The PDK used here is ASAP7 with modified .lib files: the timing, capacitance and power values were changed, while the .lef, .gds and wire RC files are unchanged. All results below are for the modified .lib, and differ from what the original PDK gives.

[src/rtl/core_s2_amo_sequencer.sv]
// Stage-2 RV32A AMO sequencer. Runs a single AMO as load, compute, store and writeback,
// borrowing the shared ALU, its source muxes and the dcache for the duration.
package core_s2_amo_sequencer_pkg;
   typedef enum logic [1:0] {OP1_RS1 = 2'd0, OP1_PC = 2'd1, OP1_DCACHE = 2'd2} alu_op1_src_e;
   typedef enum logic [2:0] {OP2_RS2 = 3'd0, OP2_IMM = 3'd1, OP2_SAVED_RS2 = 3'd2,
                             OP2_CSR = 3'd3} alu_op2_src_e;
endpackage

module core_s2_amo_sequencer
   import core_s2_amo_sequencer_pkg::*;
#(
   parameter int unsigned MAX_WAIT   = 255,
   parameter int unsigned WAIT_CNT_W = 8
) (
   input  logic         clk,
   input  logic         rst,
   input  logic         amo_start,
   input  logic         flush,
   input  alu_op1_src_e dec_alu_op1_src,
   input  alu_op2_src_e dec_alu_op2_src,
   input  logic [31:0]  rs2,
   input  logic [31:0]  alu_result,
   input  logic         dcache_load_done,
   input  logic         dcache_store_done,
   output alu_op1_src_e alu_op1_src,
   output alu_op2_src_e alu_op2_src,
   output logic         alu_use_amo_op,
   output logic [31:0]  saved_rs2,
   input  logic [31:0]  dcache_data_out,
   output logic         dcache_load_req,
   output logic         dcache_store_req,
   output logic [31:0]  store_data,
   output logic         rd_we,
   output logic [31:0]  rd_wdata,
   output logic         stall,
   output logic         amo_error,
   output logic [2:0]   o_dbg_state
);

   typedef enum logic [2:0] {
      ST_IDLE    = 3'd0,
      ST_LOAD    = 3'd1,
      ST_COMPUTE = 3'd2,
      ST_STORE   = 3'd3,
      ST_WB      = 3'd4
   } state_e;

   localparam logic [WAIT_CNT_W-1:0] LP_LAST_WAIT =
      (MAX_WAIT == 0) ? '0 : WAIT_CNT_W'(MAX_WAIT - 1);

   state_e                r_state;
   state_e                w_state_nxt;
   logic [WAIT_CNT_W-1:0] r_wait_cnt;
   logic [31:0]           r_saved_rs2;
   logic [31:0]           r_rd_wdata;
   logic [31:0]           r_store_data;
   logic                  r_amo_error;
   logic                  w_start;
   logic                  w_wait_expired;
   logic                  w_timeout;
   logic                  w_load_capture;
   logic                  w_store_capture;

   assign w_start        = (r_state == ST_IDLE) && amo_start && !flush;
   assign w_wait_expired = (MAX_WAIT != 0) && (r_wait_cnt == LP_LAST_WAIT);

   // Precedence in LOAD: flush, then load_done, then timeout. STORE ignores flush.
   always_comb begin
      w_state_nxt      = r_state;
      alu_op1_src      = dec_alu_op1_src;
      alu_op2_src      = dec_alu_op2_src;
      alu_use_amo_op   = 1'b0;
      dcache_load_req  = 1'b0;
      dcache_store_req = 1'b0;
      rd_we            = 1'b0;
      stall            = 1'b0;
      w_timeout        = 1'b0;
      w_load_capture   = 1'b0;
      w_store_capture  = 1'b0;
      case (r_state)
         ST_IDLE: begin
            stall = w_start;
            if (w_start) w_state_nxt = ST_LOAD;
         end
         ST_LOAD: begin
            alu_op1_src     = OP1_RS1;
            alu_op2_src     = OP2_IMM;
            dcache_load_req = 1'b1;
            stall           = 1'b1;
            if (flush) begin
               w_state_nxt = ST_IDLE;
            end else if (dcache_load_done) begin
               w_load_capture = 1'b1;
               w_state_nxt    = ST_COMPUTE;
            end else if (w_wait_expired) begin
               w_timeout   = 1'b1;
               w_state_nxt = ST_IDLE;
            end
         end
         ST_COMPUTE: begin
            alu_op1_src     = OP1_DCACHE;
            alu_op2_src     = OP2_SAVED_RS2;
            alu_use_amo_op  = 1'b1;
            stall           = 1'b1;
            w_store_capture = 1'b1;
            w_state_nxt     = ST_STORE;
         end
         ST_STORE: begin
            alu_op1_src      = OP1_RS1;
            alu_op2_src      = OP2_IMM;
            dcache_store_req = 1'b1;
            stall            = 1'b1;
            if (dcache_store_done) begin
               w_state_nxt = ST_WB;
            end else if (w_wait_expired) begin
               w_timeout   = 1'b1;
               w_state_nxt = ST_IDLE;
            end
         end
         ST_WB: begin
            rd_we       = 1'b1;
            w_state_nxt = ST_IDLE;
         end
         default: w_state_nxt = ST_IDLE;
      endcase
   end

   always_ff @(posedge clk or posedge rst) begin
      if (rst) begin
         r_state      <= ST_IDLE;
         r_wait_cnt   <= '0;
         r_saved_rs2  <= '0;
         r_rd_wdata   <= '0;
         r_store_data <= '0;
         r_amo_error  <= 1'b0;
      end else begin
         r_state     <= w_state_nxt;
         r_amo_error <= w_timeout;
         // The wait counter measures time spent in the current state only.
         if (w_state_nxt != r_state)
            r_wait_cnt <= '0;
         else if (r_state == ST_LOAD || r_state == ST_STORE)
            r_wait_cnt <= r_wait_cnt + WAIT_CNT_W'(1);
         if (w_start)         r_saved_rs2  <= rs2;
         if (w_load_capture)  r_rd_wdata   <= dcache_data_out;
         if (w_store_capture) r_store_data <= alu_result;
      end
   end

   assign saved_rs2   = r_saved_rs2;
   assign rd_wdata    = r_rd_wdata;
   assign store_data  = r_store_data;
   assign amo_error   = r_amo_error;
   assign o_dbg_state = r_state;

endmodule

[config.mk]
export PLATFORM = asap7
export DESIGN_NAME = core_s2_amo_sequencer
export DESIGN_NICKNAME = d
export VERILOG_FILES = /design/src/rtl/core_s2_amo_sequencer.sv
export SDC_FILE = /design/constraint.sdc
export NUM_CORES = 1
export LEC_CHECK = 0
export ABC_AREA = 1
export BUFFER_PORTS_ARGS = -buffer_cell BUFx3_ASAP7_75t_R
export CAP_MARGIN = 40
export CORE_ASPECT_RATIO = 0.75
export CORE_MARGIN = 0.75
export CORE_UTILIZATION = 30
export CORNER = WC
export CTS_CLUSTER_SIZE = 28
export DETAILED_ROUTE_END_ITERATION = 10
export SLEW_MARGIN = 20
export SYNTH_ARGS = -nofsm -noshare
export SYNTH_HDL_FRONTEND = slang
export SYNTH_SLANG_ARGS = --single-unit
export WC_NLDM_LIB_FILES = /design/modified/asap7sc7p5t_AO_RVT_SS_nldm_211120.lib /design/modified/asap7sc7p5t_INVBUF_RVT_SS_nldm_220122.lib /design/modified/asap7sc7p5t_OA_RVT_SS_nldm_211120.lib /design/modified/asap7sc7p5t_SIMPLE_RVT_SS_nldm_211120.lib /design/modified/asap7sc7p5t_SEQ_RVT_SS_nldm_220123.lib
[constraint.sdc]
# times in ps, capacitances in fF
create_clock -name clk -period 874 [get_ports clk]
set_input_delay 131.1 -clock clk [delete_from_list [all_inputs] [get_ports clk]]
set_output_delay 131.1 -clock clk [all_outputs]
set_load 1 [all_outputs]
[asap7_excerpts/config.mk]
# Some lines of asap7/config.mk
# A value set with ?= is a default, which the design's own settings replace.
export DONT_USE_CELLS          = *x1p*_ASAP7* *xp*_ASAP7*
export DONT_USE_CELLS          += SDF* ICG*
export IO_PLACER_H             ?= M4
export IO_PLACER_V             ?= M5
export PLACE_DENSITY ?= 0.60
export MIN_ROUTING_LAYER       ?= M2
export MIN_CLK_ROUTING_LAYER   ?= M4
export MAX_ROUTING_LAYER       ?= M7
[asap7_excerpts/tech.lef]
# Some lines of asap7/lef/asap7_tech_1x_201209.lef
LAYER M1
  TYPE ROUTING ;
  DIRECTION VERTICAL ;
  PITCH 0.036 ;
  WIDTH 0.018 ;
END M1
LAYER M2
  TYPE ROUTING ;
  DIRECTION HORIZONTAL ;
  WIDTH 0.018 ;
  PITCH 0.045 0.036 ;
END M2
LAYER M3
  TYPE ROUTING ;
  DIRECTION VERTICAL ;
  PITCH 0.036 ;
  WIDTH 0.018 ;
END M3
LAYER M4
  TYPE ROUTING ;
  DIRECTION HORIZONTAL ;
  PITCH 0.048 ;
  WIDTH 0.024 ;
END M4
LAYER M5
  TYPE ROUTING ;
  DIRECTION VERTICAL ;
  PITCH 0.048 ;
  WIDTH 0.024 ;
END M5
LAYER M6
  TYPE ROUTING ;
  DIRECTION HORIZONTAL ;
  PITCH 0.064 ;
  WIDTH 0.032 ;
END M6
LAYER M7
  TYPE ROUTING ;
  DIRECTION VERTICAL ;
  PITCH 0.064 ;
  WIDTH 0.032 ;
  TYPE ROUTING ;
  DIRECTION VERTICAL ;
END M7
# Some lines of asap7/lef/asap7sc7p5t_28_R_1x_220121a.lef
SITE asap7sc7p5t
  CLASS CORE ;
  SIZE 0.054 BY 0.270 ;
END asap7sc7p5t
[asap7_excerpts/setRC.tcl]
# Some lines of asap7/setRC.tcl
# Resistance in kohm and capacitance in fF, per um of wire. Final timing uses extracted values instead.
set_layer_rc -layer M2 -resistance 4.62311E-02 -capacitance 1.84542E-01
set_layer_rc -layer M3 -resistance 3.63251E-02 -capacitance 1.53955E-01
set_layer_rc -layer M4 -resistance 2.03083E-02 -capacitance 1.89434E-01
set_layer_rc -layer M5 -resistance 1.93005E-02 -capacitance 1.71593E-01
set_layer_rc -layer M6 -resistance 1.18619E-02 -capacitance 1.76146E-01
set_layer_rc -layer M7 -resistance 1.25311E-02 -capacitance 1.47030E-01
set_wire_rc -signal -resistance 3.23151E-02 -capacitance 1.73323E-01
set_wire_rc -clock -resistance 5.13971E-02 -capacitance 1.44549E-01
[asap7_excerpts/modified/cells.lib]
/* modified .lib (not the original values) */
/* An excerpt, not the whole library; the values are the modified ones that the flow read. It holds,
   for a selection of cell families, the type with the most instances after synthesis of run 1. Some
   cells of the worst setup path after layout of run 1 are included. Delay tables are given for some
   arcs of that path, cut to the rows and columns near its slews and loads. Further tables are
   examples, with their first few index points only. All files have the units and conditions of the
   first. Everything else is left out. */
/* /design/modified/asap7sc7p5t_AO_RVT_SS_nldm_211120.lib (modified) */
library (asap7sc7p5t_AO_RVT_SS_nldm_211120) {
  delay_model : table_lookup;
  capacitive_load_unit (1,ff);
  leakage_power_unit : "1pW";
  time_unit : "1ps";
  voltage_unit : "1V";
  input_threshold_pct_fall : 50;
  input_threshold_pct_rise : 50;
  nom_voltage : 0.63;
  output_threshold_pct_fall : 50;
  output_threshold_pct_rise : 50;
  slew_lower_threshold_pct_fall : 10;
  slew_lower_threshold_pct_rise : 10;
  slew_upper_threshold_pct_fall : 90;
  slew_upper_threshold_pct_rise : 90;
  lu_table_template (delay_template_7x7_x1) {
    variable_1 : input_net_transition;
    variable_2 : total_output_net_capacitance;
  }
  power_lut_template (power_template_7x7_x1) {
    variable_1 : input_transition_time;
    variable_2 : total_output_net_capacitance;
  }
  cell (AO21x1_ASAP7_75t_R) {
    area : 0.08748;
    leakage_power () {
      value : 1372.19;
    }
    pin (Y) {
      direction : output;
      function : "(A1 * A2) + (B)";
      timing () {
        related_pin : "A1";
        timing_sense : positive_unate;
        timing_type : combinational;
        cell_rise (delay_template_7x7_x1) {
          index_1 ("5, 10, 20");
          index_2 ("0.72, 1.44");
          values ( \
            "17.4166, 21.1227", \
            "18.3078, 22.0162", \
            "20.0317, 23.7158" \
          );
        }
      }
      internal_power () {
        related_pin : "B";
        when : "(!A1 * !A2)";
        rise_power (power_template_7x7_x1) {
          index_1 ("5, 10");
          index_2 ("0.72, 1.44, 2.88");
          values ( \
            "0.0660539, 0.0682208, 0.0698768", \
            "0.0641406, 0.0663913, 0.0682038" \
          );
        }
      }
    }
    pin (A1) {
      direction : input;
      capacitance : 0.792339;
      rise_capacitance : 0.792339;
      fall_capacitance : 0.780872;
    }
    pin (A2) {
      direction : input;
      capacitance : 0.813508;
      rise_capacitance : 0.813142;
      fall_capacitance : 0.813508;
    }
    pin (B) {
      direction : input;
      capacitance : 0.814877;
      rise_capacitance : 0.809025;
      fall_capacitance : 0.814877;
    }
  }
}
/* /design/modified/asap7sc7p5t_INVBUF_RVT_SS_nldm_220122.lib (modified) */
library (asap7sc7p5t_INVBUF_RVT_SS_nldm_211120) {
  lu_table_template (delay_template_7x7_x1) {
    variable_1 : input_net_transition;
    variable_2 : total_output_net_capacitance;
  }
  cell (BUFx2_ASAP7_75t_R) {
    area : 0.0729;
    leakage_power () {
      value : 1395.57;
    }
    pin (Y) {
      direction : output;
      function : "A";
    }
    pin (A) {
      direction : input;
      capacitance : 0.704035;
      rise_capacitance : 0.704035;
      fall_capacitance : 0.703861;
    }
  }
  cell (BUFx3_ASAP7_75t_R) {
    area : 0.08748;
    pin (Y) {
      direction : output;
      function : "A";
      timing () {
        related_pin : "A";
        timing_sense : positive_unate;
        timing_type : combinational;
        cell_rise (delay_template_7x7_x1) {
          index_1 ("40, 80");
          index_2 ("1.44, 2.88");
          values ( \
            "38.5874, 42.8932", \
            "49.6475, 54.1308" \
          );
        }
      }
    }
    pin (A) {
      direction : input;
      capacitance : 0.816913;
      rise_capacitance : 0.816842;
      fall_capacitance : 0.816913;
    }
  }
  cell (INVx1_ASAP7_75t_R) {
    area : 0.04374;
    leakage_power () {
      value : 820.303;
    }
    pin (Y) {
      direction : output;
      function : "!A";
      timing () {
        related_pin : "A";
        timing_sense : negative_unate;
        timing_type : combinational;
        cell_rise (delay_template_7x7_x1) {
          index_1 ("5, 10");
          index_2 ("0.72, 1.44, 2.88");
          values ( \
            "10.2341, 15.062, 24.5951", \
            "12.0567, 16.9179, 26.4618" \
          );
        }
      }
    }
    pin (A) {
      direction : input;
      capacitance : 0.879724;
      rise_capacitance : 0.879724;
      fall_capacitance : 0.87873;
    }
  }
}
/* /design/modified/asap7sc7p5t_SIMPLE_RVT_SS_nldm_211120.lib (modified) */
library (asap7sc7p5t_SIMPLE_RVT_SS_nldm_211120) {
  lu_table_template (delay_template_7x7_x1) {
    variable_1 : input_net_transition;
    variable_2 : total_output_net_capacitance;
  }
  power_lut_template (power_template_7x7_x1) {
    variable_1 : input_transition_time;
    variable_2 : total_output_net_capacitance;
  }
  cell (AND3x1_ASAP7_75t_R) {
    area : 0.08748;
    leakage_power () {
      value : 1794.28;
    }
    pin (Y) {
      direction : output;
      function : "(A * B * C)";
      internal_power () {
        related_pin : "C";
        rise_power (power_template_7x7_x1) {
          index_1 ("5, 10");
          index_2 ("0.72, 1.44, 2.88");
          values ( \
            "0.0452318, 0.0469126, 0.0486409", \
            "0.0441523, 0.0457958, 0.0475223" \
          );
        }
      }
    }
    pin (A) {
      direction : input;
      capacitance : 0.674862;
      rise_capacitance : 0.672867;
      fall_capacitance : 0.674862;
    }
    pin (B) {
      direction : input;
      capacitance : 0.628694;
      rise_capacitance : 0.628694;
      fall_capacitance : 0.61744;
    }
    pin (C) {
      direction : input;
      capacitance : 0.627722;
      rise_capacitance : 0.627722;
      fall_capacitance : 0.614294;
    }
  }
  cell (AND3x2_ASAP7_75t_R) {
    area : 0.10206;
    pin (Y) {
      direction : output;
      function : "(A * B * C)";
      timing () {
        related_pin : "B";
        timing_sense : positive_unate;
        timing_type : combinational;
        cell_rise (delay_template_7x7_x1) {
          index_1 ("80, 160, 320");
          index_2 ("23.04, 46.08");
          values ( \
            "103.928, 161.659", \
            "115.494, 173.137", \
            "131.949, 189.952" \
          );
        }
      }
    }
    pin (A) {
      direction : input;
      capacitance : 0.674124;
      rise_capacitance : 0.673912;
      fall_capacitance : 0.674124;
    }
    pin (B) {
      direction : input;
      capacitance : 0.626663;
      rise_capacitance : 0.626663;
      fall_capacitance : 0.614954;
    }
    pin (C) {
      direction : input;
      capacitance : 0.666933;
      rise_capacitance : 0.666933;
      fall_capacitance : 0.653911;
    }
  }
  cell (NAND2x1_ASAP7_75t_R) {
    area : 0.08748;
    leakage_power () {
      value : 1009.7;
    }
    pin (Y) {
      direction : output;
      function : "(!A) + (!B)";
      timing () {
        related_pin : "B";
        timing_sense : negative_unate;
        timing_type : combinational;
        cell_rise (delay_template_7x7_x1) {
          index_1 ("40, 80, 160, 320");
          index_2 ("0.72, 1.44");
          values ( \
            "23.1055, 29.3877", \
            "30.7731, 39.3122", \
            "41.2719, 53.0757", \
            "56.4957, 71.9807" \
          );
        }
      }
    }
    pin (A) {
      direction : input;
      capacitance : 1.08213;
      rise_capacitance : 1.08213;
      fall_capacitance : 1.04413;
    }
    pin (B) {
      direction : input;
      capacitance : 1.0816;
      rise_capacitance : 1.08149;
      fall_capacitance : 1.0816;
    }
  }
  cell (NAND2x2_ASAP7_75t_R) {
    area : 0.1458;
    pin (Y) {
      direction : output;
      function : "(!A) + (!B)";
      timing () {
        related_pin : "B";
        timing_sense : negative_unate;
        timing_type : combinational;
        cell_fall (delay_template_7x7_x1) {
          index_1 ("160, 320");
          index_2 ("5.76, 11.52, 23.04");
          values ( \
            "53.3869, 76.0284, 109.18", \
            "69.0959, 100.11, 145.149" \
          );
        }
      }
    }
    pin (A) {
      direction : input;
      capacitance : 2.09573;
      rise_capacitance : 2.09573;
      fall_capacitance : 2.02449;
    }
    pin (B) {
      direction : input;
      capacitance : 2.23581;
      rise_capacitance : 2.23581;
      fall_capacitance : 2.23311;
    }
  }
  cell (NOR2x1_ASAP7_75t_R) {
    area : 0.08748;
    leakage_power () {
      value : 1230.8;
    }
    pin (Y) {
      direction : output;
      function : "(!A * !B)";
      timing () {
        related_pin : "A";
        timing_sense : negative_unate;
        timing_type : combinational;
        cell_rise (delay_template_7x7_x1) {
          index_1 ("5, 10");
          index_2 ("0.72, 1.44");
          values ( \
            "13.8053, 18.4089", \
            "15.421, 20.0588" \
          );
        }
      }
    }
    pin (A) {
      direction : input;
      capacitance : 1.3821;
      rise_capacitance : 1.34225;
      fall_capacitance : 1.3821;
    }
    pin (B) {
      direction : input;
      capacitance : 1.40481;
      rise_capacitance : 1.40481;
      fall_capacitance : 1.40228;
    }
  }
  cell (OR2x2_ASAP7_75t_R) {
    area : 0.08748;
    leakage_power () {
      value : 2287.33;
    }
    pin (Y) {
      direction : output;
      function : "(A) + (B)";
      timing () {
        related_pin : "A";
        timing_sense : positive_unate;
        timing_type : combinational;
        cell_rise (delay_template_7x7_x1) {
          index_1 ("5, 10, 20");
          index_2 ("1.44, 2.88, 5.76");
          values ( \
            "26.5047, 31.896, 41.6538", \
            "28.418, 33.8042, 43.5927", \
            "32.0433, 37.4156, 47.1806" \
          );
        }
      }
    }
    pin (A) {
      direction : input;
      capacitance : 0.520337;
      rise_capacitance : 0.511107;
      fall_capacitance : 0.520337;
    }
    pin (B) {
      direction : input;
      capacitance : 0.535503;
      rise_capacitance : 0.535503;
      fall_capacitance : 0.534397;
    }
  }
  cell (TIEHIx1_ASAP7_75t_R) {
    area : 0.04374;
    leakage_power () {
      value : 0.733538;
    }
    pin (H) {
      direction : output;
      function : "1";
    }
  }
  cell (XOR2x2_ASAP7_75t_R) {
    area : 0.16038;
    leakage_power () {
      value : 3851.09;
    }
    pin (Y) {
      direction : output;
      function : "(A * !B) + (!A * B)";
      timing () {
        related_pin : "A";
        timing_sense : positive_unate;
        timing_type : combinational;
        when : "!B";
        cell_rise (delay_template_7x7_x1) {
          index_1 ("5, 10");
          index_2 ("1.44, 2.88, 5.76");
          values ( \
            "35.9602, 42.6069, 54.0591", \
            "37.5459, 44.1783, 55.6224" \
          );
        }
      }
    }
    pin (A) {
      direction : input;
      capacitance : 1.24546;
      rise_capacitance : 1.15176;
      fall_capacitance : 1.24546;
    }
    pin (B) {
      direction : input;
      capacitance : 1.3247;
      rise_capacitance : 1.3247;
      fall_capacitance : 1.31293;
    }
  }
}
/* /design/modified/asap7sc7p5t_SEQ_RVT_SS_nldm_220123.lib (modified) */
library (asap7sc7p5t_SEQ_RVT_SS_nldm_220123) {
  lu_table_template (delay_template_7x7) {
    variable_1 : input_net_transition;
    variable_2 : total_output_net_capacitance;
  }
  power_lut_template (passive_power_template_7x1) {
    variable_1 : input_transition_time;
  }
  cell (DFFASRHQNx1_ASAP7_75t_R) {
    area : 0.37908;
    leakage_power () {
      value : 3884.26;
    }
    pin (QN) {
      direction : output;
      function : "IQN";
      timing () {
        related_pin : "CLK";
        timing_sense : non_unate;
        timing_type : rising_edge;
        cell_rise (delay_template_7x7) {
          index_1 ("40, 80");
          index_2 ("5.76, 11.52, 23.04");
          values ( \
            "114.706, 148.509, 213.181", \
            "124.191, 157.985, 222.644" \
          );
        }
      }
    }
    pin (CLK) {
      direction : input;
      capacitance : 0.451341;
      rise_capacitance : 0.451341;
      fall_capacitance : 0.450732;
      internal_power () {
        when : "(!D * !RESETN * !SETN * !QN)";
        rise_power (passive_power_template_7x1) {
          index_1 ("5, 10");
          values ( \
            "0.114625, 0.113776" \
          );
        }
      }
    }
    pin (D) {
      direction : input;
      capacitance : 0.548923;
      rise_capacitance : 0.548923;
      fall_capacitance : 0.542561;
    }
    pin (RESETN) {
      direction : input;
      capacitance : 0.732186;
      rise_capacitance : 0.732186;
      fall_capacitance : 0.729109;
    }
    pin (SETN) {
      direction : input;
      capacitance : 1.06747;
      rise_capacitance : 1.06747;
      fall_capacitance : 1.06694;
    }
    ff (IQN,IQNN) {
      clear : "!SETN";
      clocked_on : "CLK";
      next_state : "!D";
      preset : "!RESETN";
    }
  }
}
Results with the modified .lib:
Cells and area after synthesis of run 1, for the excerpt's cell types.
Cells by type: INVx1 (number 109, area 4.768 sq um); DFFASRHQNx1 (number 108, area 40.941 sq um); AO21x1 (number 104, area 9.098 sq um); AND3x1 (number 89, area 7.786 sq um); BUFx2 (number 23, area 1.677 sq um); XOR2x2 (number 6, area 0.962 sq um); NAND2x1 (number 5, area 0.437 sq um); NOR2x1 (number 5, area 0.437 sq um); BUFx3 (number 3, area 0.262 sq um); OR2x2 (number 2, area 0.175 sq um); NAND2x2 (number 1, area 0.146 sq um); AND3x2 (number 1, area 0.102 sq um); TIEHIx1 (number 1, area 0.044 sq um); types not in the excerpt (9) (number 61, area 5.934 sq um); all cells (number 518, area 72.769 sq um).

Slew, load and delay along the final worst setup path of run 1. Loads are pin plus wire capacitance. Wire resistance can move a delay away from a plain table lookup.

Path kind: flip-flop to output port. Clock arrival at the launching flip-flop: 121.9 ps.

Arc by arc: DFFASRHQNx1 (pins CLK -> QN, edge in and out rise -> rise, input wire delay 0.0 ps, input transition 57.9 ps, output load 7.19 fF, cell delay 126.8 ps, arrival at the output 248.8 ps); AND3x2 (pins B -> Y, edge in and out rise -> rise, input wire delay 1.0 ps, input transition 108.3 ps, output load 30.18 fF, cell delay 121.3 ps, arrival at the output 371.1 ps); NAND2x2 (pins B -> Y, edge in and out rise -> fall, input wire delay 3.3 ps, input transition 187.6 ps, output load 19.26 fF, cell delay 102.3 ps, arrival at the output 476.7 ps); NAND2x1 (pins B -> Y, edge in and out fall -> rise, input wire delay 2.7 ps, input transition 139.1 ps, output load 0.89 fF, cell delay 41.1 ps, arrival at the output 520.5 ps); BUFx3 (pins A -> Y, edge in and out rise -> rise, input wire delay 0.1 ps, input transition 47.1 ps, output load 1.56 fF, cell delay 40.8 ps, arrival at the output 561.5 ps).

Data arrival time: 561.7 ps. Required time: 742.9 ps. Path slack: 181.2 ps.

Results with the modified .lib:
==> results of run 1 <==
[worst paths after layout]
kind	slack, ps	end	startpoint
setup reg to reg	292	r_wait_cnt[1]$_DFFE_PP0P_	o_dbg_state[0]$_DFF_PP0_
hold reg to reg	89	rd_wdata[11]$_DFFE_PP0P_	rd_wdata[11]$_DFFE_PP0P_
hold / removal	27	o_dbg_state[2]$_DFF_PP0_	dcache_store_done
min in group asynchronous	30	rd_wdata[29]$_DFFE_PP0P_	rst
setup / recovery	181	stall	o_dbg_state[0]$_DFF_PP0_
max in group asynchronous	652	saved_rs2[29]$_DFFE_PP0P_	rst
[per-stage QoR]
| stage | power (µW) | worst slack, ps |
|---|---|---|
| floorplan | 282 | 199 |
| global placement | 367 | 266 |
| detailed placement | 369 | 261 |
| CTS | 427 | 173 |
| global route | 444 | 148 |
| finish | 421 | 181 |
[power by group]
part,internal [µW],switching [µW]
sequential,98.7,24.2
combinational,94.8,147
clock,12.3,43.2
total,206,214
[worst max-delay path: cells and delay by family (launching register included)]
| family | cells | cell delay (ps) |
|---|---|---|
| DFF | 1 | 127 |
| and+or+nand+nor | 3 | 265 |
| buffers and inverters | 1 | 41 |
[layer usage]
metal	GRT usage	vias to the layer above	wire [µm]
M1	-	2149	-
M2	0.166	2990	691
M3	0.135	357	783
M4	0.0368	147	187
M5	0.0246	0	97
M6	0	0	0
M7	0	-	0
[registers in the layout (all words and copies together), names as in the netlist]
| register | count |
|---|---|
| store_data | 32 |
| r_wait_cnt | 8 |
| o_dbg_state | 3 |
| saved_rs2 | 32 |
| amo_error | 1 |
| rd_wdata | 32 |
[cell type report]
| type | count | area (µm²) | area share |
|---|---|---|---|
| tie cells | 108 | 4.72 | 0.0474 |
| repair buffers | 225 | 20.0 | 0.200 |
| clock buffers | 10 | 0.991 | 0.00996 |
| clock inverters | 6 | 0.510 | 0.00513 |
| inverters | 112 | 5.00 | 0.0502 |
| multi-input cells | 269 | 24.6 | 0.247 |
| flip-flops and latches | 108 | 40.9 | 0.411 |
| well taps | 98 | 2.86 | 0.0287 |
[layout by cell type (no fill, tap or decap), types with 2 or more instances in the layout]
master and n:
AND2x2 42, AND3x1 89, AO21x1 104, AO21x2 7
AOI21x1 4, BUFx2 4, BUFx3 216, BUFx4 9
BUFx6f 5, DFFASRHQNx1 108, INVx1 108, INVx2 2
INVx3 4, INVx4 3, NAND2x1 5, NOR2x1 5
OR2x2 2, TIEHIx1 108, XOR2x2 6
[kinds of logic after synthesis]
| logic type | Yosys count | synth area share |
|---|---|---|
| and+or+nand+nor | 146 | 0.178 |
| xor gates and xnor gates | 6 | 0.0132 |
| buffers and inverters | 140 | 0.0990 |
| AOI/OAI and AO/OA | 117 | 0.146 |
| DFF | 108 | 0.563 |
| other | 1 | 0.000601 |
==> impl_results.md, run 1 <==
- CP cell instances: AND3x2, NAND2x2, NAND2x1, BUFx3
- Worst VDD drop: roughly 1.6 mV
- Max cap viols: 0
- DRC: 0
- Filler instances: roughly 1.2k
- Synth-to-layout area growth: 36.8%
- Worst hold path depth: 2
- RePlAce Congestion: roughly 0.56
- PwrDens: 4230 mW/mm²
- Static Leak: 0.969 µW
- Maximum clock rate: roughly 1.4 GHz
- Drt initial violations: 109
- Seq cells post-synth: approximately 110
- Clk pin slew, worst setup/hold paths: ~61 ps
- Top cell type's share of synthesized area: 0.563
- 1st-pass router iterations: 3
- Dominant cells by area after synthesis: DFFASRHQNx1, AO21x1, AND3x1
- Die H: about 15 µm
- Skew final: between 10 and 15 ps
- GRT Overall Usage: 0.0734
- Final min period: about 690 ps
- Hold Path Class: in2reg
- CTS max path bufs: 2
- Commonest cells post-synth: INVx1, DFFASRHQNx1, AO21x1
- Placed cell count: a little over 900
- CP Data Required Time: 743 ps
- Post-route setup TNS: 0 ps
- IO Count: 217
- TritonCTS clock tree: done
- Die X: around 19 µm
- Total core area: about 240 µm²
- Vias/cell: around 6
- Final net count: 940
- DPL Wire Length: 1.31 mm
- CTS Hold Buffers Added: 0
- Root Driver: BUFx4
- Slowest stage cell, crit path: DFFASRHQNx1
- Async SR Flop Fraction: 1.00
- Setup violators final: 0
- Core Util, Final: 0.420
- CP max FO: 34
- Synth cell types: 22
- Vias in the first global route: about 5.3k
- Fin Hold WS: between 20 and 30 ps
- Crit path DAT: roughly 560 ps
- Register area share after synthesis: 0.563
- Non-filler cells, final: around 940
- Mapped Cells: just over 500
- Worst skew pair latency: about 120 ps
- Htree depth: 3
- Slew Viols, Final: 0
- Worst Setup End Kind: output port
- Final Cycle Share: 0.793
- DP Area: 98.1 µm²
- Pin count of the biggest net entering global routing: 59
- R2R depth: 6
- First-pass GRT wire length: 2.75 mm
- Synth Warn #: 1
- Top-count cell post-synth: INVx1
- TritonCTS Buffers: 9
- Via count: 5643
- Tightest Pin Transition: between 200 and 250 ps
- IO Port Bufs: 216
- Ant. Diodes: 0
- Relative slew slack: 0.257
- Die ar.: roughly 300 µm²
- Post-CTS Setup Bufs: 0
- WL final: between 1.5 and 2 mm
- Syn avg cell area: ~0.14 µm²
- Synth Flop Type: DFFASRHQNx1
- CTS sink count: around 110
- Rows: 49
- Max incr delay on CP: approximately 130 ps
- RSZ-0062 raised after global routing: false
- Initial Util: 0.307
- Design Area, Final: 99.6 µm²
- Syn Std Cell Area: roughly 73 µm²
- Status: complete, no violations
- Post-synth top area cell: DFFASRHQNx1
- CTS-repair resized insts: 0
- CP Launch Type: flip-flop
- Hold Fails Final Rpt: 0
- Share of layout cells above drive strength 1: 0.365
- Crit path kind: reg2out
- Grt total ovfl: 0
- Final ANT Viol Nets: 0
- Drt wl/cell: 1.88 µm
Note: power is estimated with default switching activity, not from simulation.
==> run 2, diff against run 1 <==
Clock period 874 ps to 700 ps, I/O delays scaled along.
Results with the modified .lib:
==> run 2 against run 1 <==
- combinational power rose by 27%
- die area did not move
- worst setup slack got worse by 72 ps
- clock-buffer cell count rose by 2
- critical endpoint is now alu_use_amo_op
- sequential power rose by 24%
- clock power rose by 48%
- first-iteration DRC count rose by 33%
- design area rose by 1.9%
- non-clock buffer count rose by 15
- power rose by 29%
- largest power group unchanged
- sequential share of layout area fell by 0.75 points
==> impl_results.md, run 2 (same netlist as run 1, synthesis figures left out) <==
- TritonCTS Buffers: 9 (unchanged)
- CP Launch Type: flip-flop
- Hold Path Class: in2reg
- CTS-repair resized insts: 0 (unchanged)
- M4 routed WL: 162 µm (-13%)
- Max cap viols: 0 (unchanged)
- Root Driver: BUFx4
- First-pass GRT wire length: 2.76 mm (+0.22%)
- Grt total ovfl: 0 (unchanged)
- Critical path's top delay family: buffers and inverters
- Rows: 49 (unchanged)
- IO Port Bufs: 216 (unchanged)
- Vias/cell: 6.05 (+0.29%)
- Drt wl/cell: 1.87 µm (-0.74%)
- Hold Fails Final Rpt: 0 (unchanged)
- Vias in the first global route: 5318 (+0.32%)
- Skew final: 12.5 ps (+0.729 ps)
- DPL Wire Length: 1.32 mm (+0.55%)
- M3 Routed Length: 774 µm (-1.1%)
- Crit path DAT: 485 ps (-76 ps)
- Via count: 5750 (+1.9%)
- CP cell instances: INVx2, AND3x1, BUFx3
- M2 wire length: 703 µm (+1.7%)
- Total core area: 237 µm² (unchanged)
- Worst skew pair latency: 123 ps (about the same)
- TritonCTS clock tree: done
- PwrDens: 5370 mW/mm² (+27%)
- RePlAce Congestion: 0.544 (-2.4%)
- Htree depth: 3 (unchanged)
- Tightest Pin Transition: 207 ps (-31.1 ps)
- Final Cycle Share: 0.843
- Max incr delay on CP: 119 ps (-8 ps)
- Worst VDD drop: 1.39 mV (-13%)
- Final min period: 590 ps
- Drt initial violations: 145 (+33%)
- Final net count: 955 (+1.6%)
- Placed cell count: 922 (+0.22%)
- Final ANT Viol Nets: 0 (unchanged)
- Ant. Diodes: 0 (unchanged)
- Most frequent cells in the layout: BUFx3, INVx1, DFFASRHQNx1, TIEHIx1, AO21x1
- Share of layout cells above drive strength 1: 0.376 (+0.0112)
- Pin count of the biggest net entering global routing: 51 (-14%)
- Synth-to-layout area growth: 39.4%
- CP max FO: 16 (-53%)
- CTS max path bufs: 2 (unchanged)
- WL final: 1.78 mm (+0.85%)
- Setup violators final: 0 (unchanged)
- Die ar.: 292 µm² (unchanged)
- IO Count: 217 (unchanged)
- WP buf/inv: 2 (+1)
- 1st-pass router iterations: 4 (+1)
- Slowest stage cell, crit path: DFFASRHQNx1
- CTS sink count: 108 (unchanged)
- Status: complete, no violations
- Worst Setup End Kind: output port
- Most common cell after layout, fill and taps aside: BUFx3
- Static Leak: 0.992 µW (+2.4%)
- RSZ-0062 raised after global routing: false
- Maximum clock rate: ~1.7 GHz
- DRC: 0 (unchanged)
- GRT Overall Usage: 0.0736 (+0.000227)
- Crit path kind: reg2out
- Die X: 19.5 µm (unchanged)
- Relative slew slack: 0.354 (+0.0972)
- Clk pin slew, worst setup/hold paths: 63 ps (about the same)
- Post-route setup TNS: 0 ps (unchanged)
- CP Data Required Time: 595 ps (-148 ps)
- Non-filler cells, final: 951 (+1.6%)
- Initial Util: 0.307 (unchanged)
- Die H: 15.0 µm (unchanged)
- Filler instances: 1235 (+0.24%)
- Slew Viols, Final: 0 (unchanged)
-- run 2: changes by cell type in the layout (fill, tap and decap cells not counted) --
cell / delta
BUFx5: +1
BUFx4f: +1
BUFx6f: -1
INVx3: -2
BUFx2: +13
BUFx3: +1
BUFx24: +2
-- run 2: stage by stage --
step | instance area, µm² | power, µW | hold slack, ps | setup slack, ps | util
final | 101 | 545 | 11.7 | 110 | 0.428
after CTS | 100 | 547 | 3.75 | 99.9 | 0.423
after global placement | 97.8 | 459 | 90.7 | 174 | 0.412
after detailed placement | 98.1 | 462 | 90.7 | 164 | 0.413
after floorplan | 77.4 | 352 | 92.1 | 51.1 | -
after global routing | 101 | 574 | 0.552 | 83.3 | 0.428
-- run 2: worst min-delay path, delay by kind of cell --
kind / cells / cell delay [ps]
buf+inv: 1 / 24
compound gates: 1 / 19
simple gates: 1 / 18
-- run 2: layout make-up --
cell class	instances	area, µm²	share of cell area
flip-flops and latches	108	40.9	0.404
multi-input cells	269	24.6	0.242
repair buffers	240	21.1	0.208
inverters	112	5.02	0.0495
tie cells	108	4.72	0.0466
well taps	98	2.86	0.0282
clock buffers	12	1.87	0.0184
clock inverters	4	0.350	0.00345
-- run 2: layer usage --
| layer | up-vias | GRT usage | share of wire |
|---|---|---|---|
| M6 | 0 | 0 | 0 |
| M2 | 3069 | 0.171 | 0.40 |
| M5 | 0 | 0.0367 | 0.075 |
| M1 | 2179 | - | - |
| M4 | 150 | 0.0249 | 0.091 |
| M3 | 352 | 0.132 | 0.44 |
| M7 | - | 0 | 0 |
-- run 2: path summary, 6_finish.rpt --
path                                          start                        end  slack (ps)  cells after the start
setup / recovery           o_dbg_state[1]$_DFF_PP0_             alu_use_amo_op         110                      3
hold / removal                              rs2[14]  saved_rs2[14]$_DFFE_PP0P_          12                      3
setup reg to reg           o_dbg_state[1]$_DFF_PP0_  r_wait_cnt[1]$_DFFE_PP0P_         163                      8
hold reg to reg            rd_wdata[27]$_DFFE_PP0P_   rd_wdata[27]$_DFFE_PP0P_          89                      2
max in group asynchronous                       rst  saved_rs2[20]$_DFFE_PP0P_         488                      3
min in group asynchronous                       rst   o_dbg_state[2]$_DFF_PP0_          31                      2
-- run 2: where the power goes --
group | internal, µW | leakage [µW] | switching, µW
registers | 123 | 0.235 | 29.9
clock network | 28.2 | 0.0329 | 54.1
logic | 122 | 0.724 | 186
total | 273 | 0.992 | 270
-- run 2: what timing repair did --
action | 4_1_cts | 5_1_grt
setup endpoints to repair | 0 | 0
endpoints found under the hold margin | 1 | 9
setup buffers | 0 | 0
hold buffers | 1 | 9
==> run 3, diff against run 2 <==
Clock period 700 ps to 540 ps, I/O delays scaled along.
Results with the modified .lib:
==> run 3 against run 2 <==
- sequential share of layout area shrank 2.4 points
- first-iteration DRC count down 13%
- clock skew decreased by 0.99 ps
- critical path depth rose by 1
- final cell count increased by 9.5%
- register-to-register slack lost 91 ps
- flip-flop and latch count stayed put
- via count rose by 6.8%
- clock-buffer cell count fell by 2
- worst hold slack got worse by 7.0 ps
- critical path type unchanged
==> impl_results.md, run 3 (same netlist as run 1, synthesis figures left out) <==
- Status: complete, no violations
- Root Driver: BUFx4
- TritonCTS clock tree: done
- GRT Overall Usage: 0.0761 (+0.00245)
- Initial Util: 0.307 (unchanged)
- Non-filler cells, final: 1041 (+9.5%)
- Filler instances: 1222 (-1.1%)
- Hold Path Class: in2async
- CP Data Required Time: 459 ps (-136 ps)
- Final Cycle Share: 0.950
- Die ar.: 292 µm² (unchanged)
- Skew final: 11.5 ps (-0.995 ps)
- Die H: 15.0 µm (unchanged)
- Relative slew slack: 0.238 (-0.116)
- Most common cell after layout, fill and taps aside: BUFx3
- CTS sink count: 108 (unchanged)
- Grt total ovfl: 0 (unchanged)
- Area occupied by multi-input gates: 24.6 µm² (unchanged)
- Synth-to-layout area growth: 48.0%
- Pin count of the biggest net entering global routing: 71 (+39%)
- Vias/cell: 5.90 (-2.4%)
- M3 Routed Length: 849 µm (+9.7%)
- First-pass GRT wire length: 2.86 mm (+3.6%)
- CTS max path bufs: 2 (unchanged)
- Fin Hold WS: 4.77 ps (-6.96 ps)
- Crit path DAT: 432 ps (-53 ps)
- Total chip power: 705 µW (+29%)
- Maximum clock rate: between 1.5 and 2 GHz
- RePlAce Congestion: 0.548 (+0.72%)
- Most frequent cells in the layout: BUFx3, INVx1, DFFASRHQNx1, TIEHIx1, BUFx2
- Final ANT Viol Nets: 0 (unchanged)
- Rows: 49 (unchanged)
- PwrDens: 6550 mW/mm² (+22%)
- Final net count: 1045 (+9.4%)
- RSZ-0062 raised after global routing: false
- IO Count: 217 (unchanged)
- Die X: 19.5 µm (unchanged)
- Tightest Pin Transition: 244 ps (+37.1 ps)
- Max cap viols: 0 (unchanged)
- Worst VDD drop: 2.00 mV (+44%)
- FF+latch area: 40.9 µm² (unchanged)
- Share of layout cells above drive strength 1: 0.435 (+0.0585)
- Final min period: just over 500 ps
- Vias in the first global route: 5809 (+9.2%)
- Crit path kind: reg2out
- IO Port Bufs: 216 (unchanged)
- Placed cell count: 921 (-0.11%)
- M2 wire length: 691 µm (-1.7%)
- WL final: 1.83 mm (+3.2%)
- CP Launch Type: flip-flop
- Hold Fails Final Rpt: 0 (unchanged)
- Htree depth: 3 (unchanged)
- Worst Setup End Kind: output port
- Worst skew pair latency: 123 ps (about the same)
- 1st-pass router iterations: 4 (unchanged)
- Via count: 6142 (+6.8%)
- Top Metal Used: M5
- TritonCTS Buffers: 9 (unchanged)
- CP max FO: 37 (+21)
- Ant. Diodes: 0 (unchanged)
- Drt wl/cell: 1.76 µm (-5.8%)
- Static Leak: 1.05 µW (+6.2%)
- Post-route setup TNS: 0 ps (unchanged)
- M4 routed WL: 185 µm (+14%)
- DRC: 0 (unchanged)
- Slew Viols, Final: 0 (unchanged)
- Clk pin slew, worst setup/hold paths: 56 ps (-6 ps)
- DPL Wire Length: 1.31 mm (-0.65%)
- Setup violators final: 0 (unchanged)
- Drt initial violations: 126 (-13%)
- Total core area: 237 µm² (unchanged)
[run 3: report_power, final]
group	leakage [µW]	total (µW)	switching (µW)	internal [µW]
sequential	0.235	198	38.1	160
clock	0.0265	97.0	69.4	27.6
combinational	0.792	410	247	162
total	1.05	705	355	349
[run 3: area by class of cell]
type | instances | share of cell area
clock buffers | 10 | 0.0126
clock inverters | 6 | 0.00433
inverters | 112 | 0.0467
multi-input cells | 269 | 0.228
flip-flops and latches | 108 | 0.380
well taps | 98 | 0.0265
tie cells | 108 | 0.0439
repair buffers | 330 | 0.258
[run 3: worst max-delay path, cell delays in order (launching register included)]
cell and delay (ps):
DFFASRHQNx1 128, AND3x1 40, BUFx8 61, AO21x1 35, BUFx3 32
[run 3: what timing repair did]
action                     in CTS  in global routing
hold endpoints to repair       97                  0
setup buffers                   1                  2
setup endpoints to repair       3                  3
hold buffers                   97                  0
cloned                          0                  0
pin swaps                       0                  0
gates resized for setup         1                  0
[run 3: final timing paths]
| path | from | to | slack (ps) | cells past startpoint |
|---|---|---|---|---|
| hold reg to reg | rd_wdata[21]$_DFFE_PP0P_ | rd_wdata[21]$_DFFE_PP0P_ | 90 | 2 |
| hold / removal | rst | rd_wdata[30]$_DFFE_PP0P_ | 5 | 2 |
| max in group asynchronous | rst | store_data[18]$_DFFE_PP0P_ | 362 | 3 |
| setup reg to reg | o_dbg_state[1]$_DFF_PP0_ | r_wait_cnt[5]$_DFFE_PP0P_ | 72 | 7 |
| setup / recovery | o_dbg_state[0]$_DFF_PP0_ | alu_op2_src[1] | 27 | 4 |
| min in group clk | dcache_data_out[1] | rd_wdata[1]$_DFFE_PP0P_ | 17 | 4 |
[run 3: metal layers]
layer | vias to the layer above | global-route usage
M5 | 0 | 0.0268
M2 | 3217 | 0.172
M6 | 0 | 0
M7 | - | 0
M4 | 152 | 0.0284
M1 | 2359 | -
M3 | 414 | 0.146
[run 3: stage by stage]
stage / worst slack, ps / instance area [µm²] / util
finish: 26.7 / 108 / 0.454
global route: 7.76 / 108 / 0.454
CTS: 0.325 / 107 / 0.451
detailed placement: 88.8 / 98.0 / 0.413
global placement: 93.5 / 98.0 / 0.413
floorplan: 118 / 77.5 / -
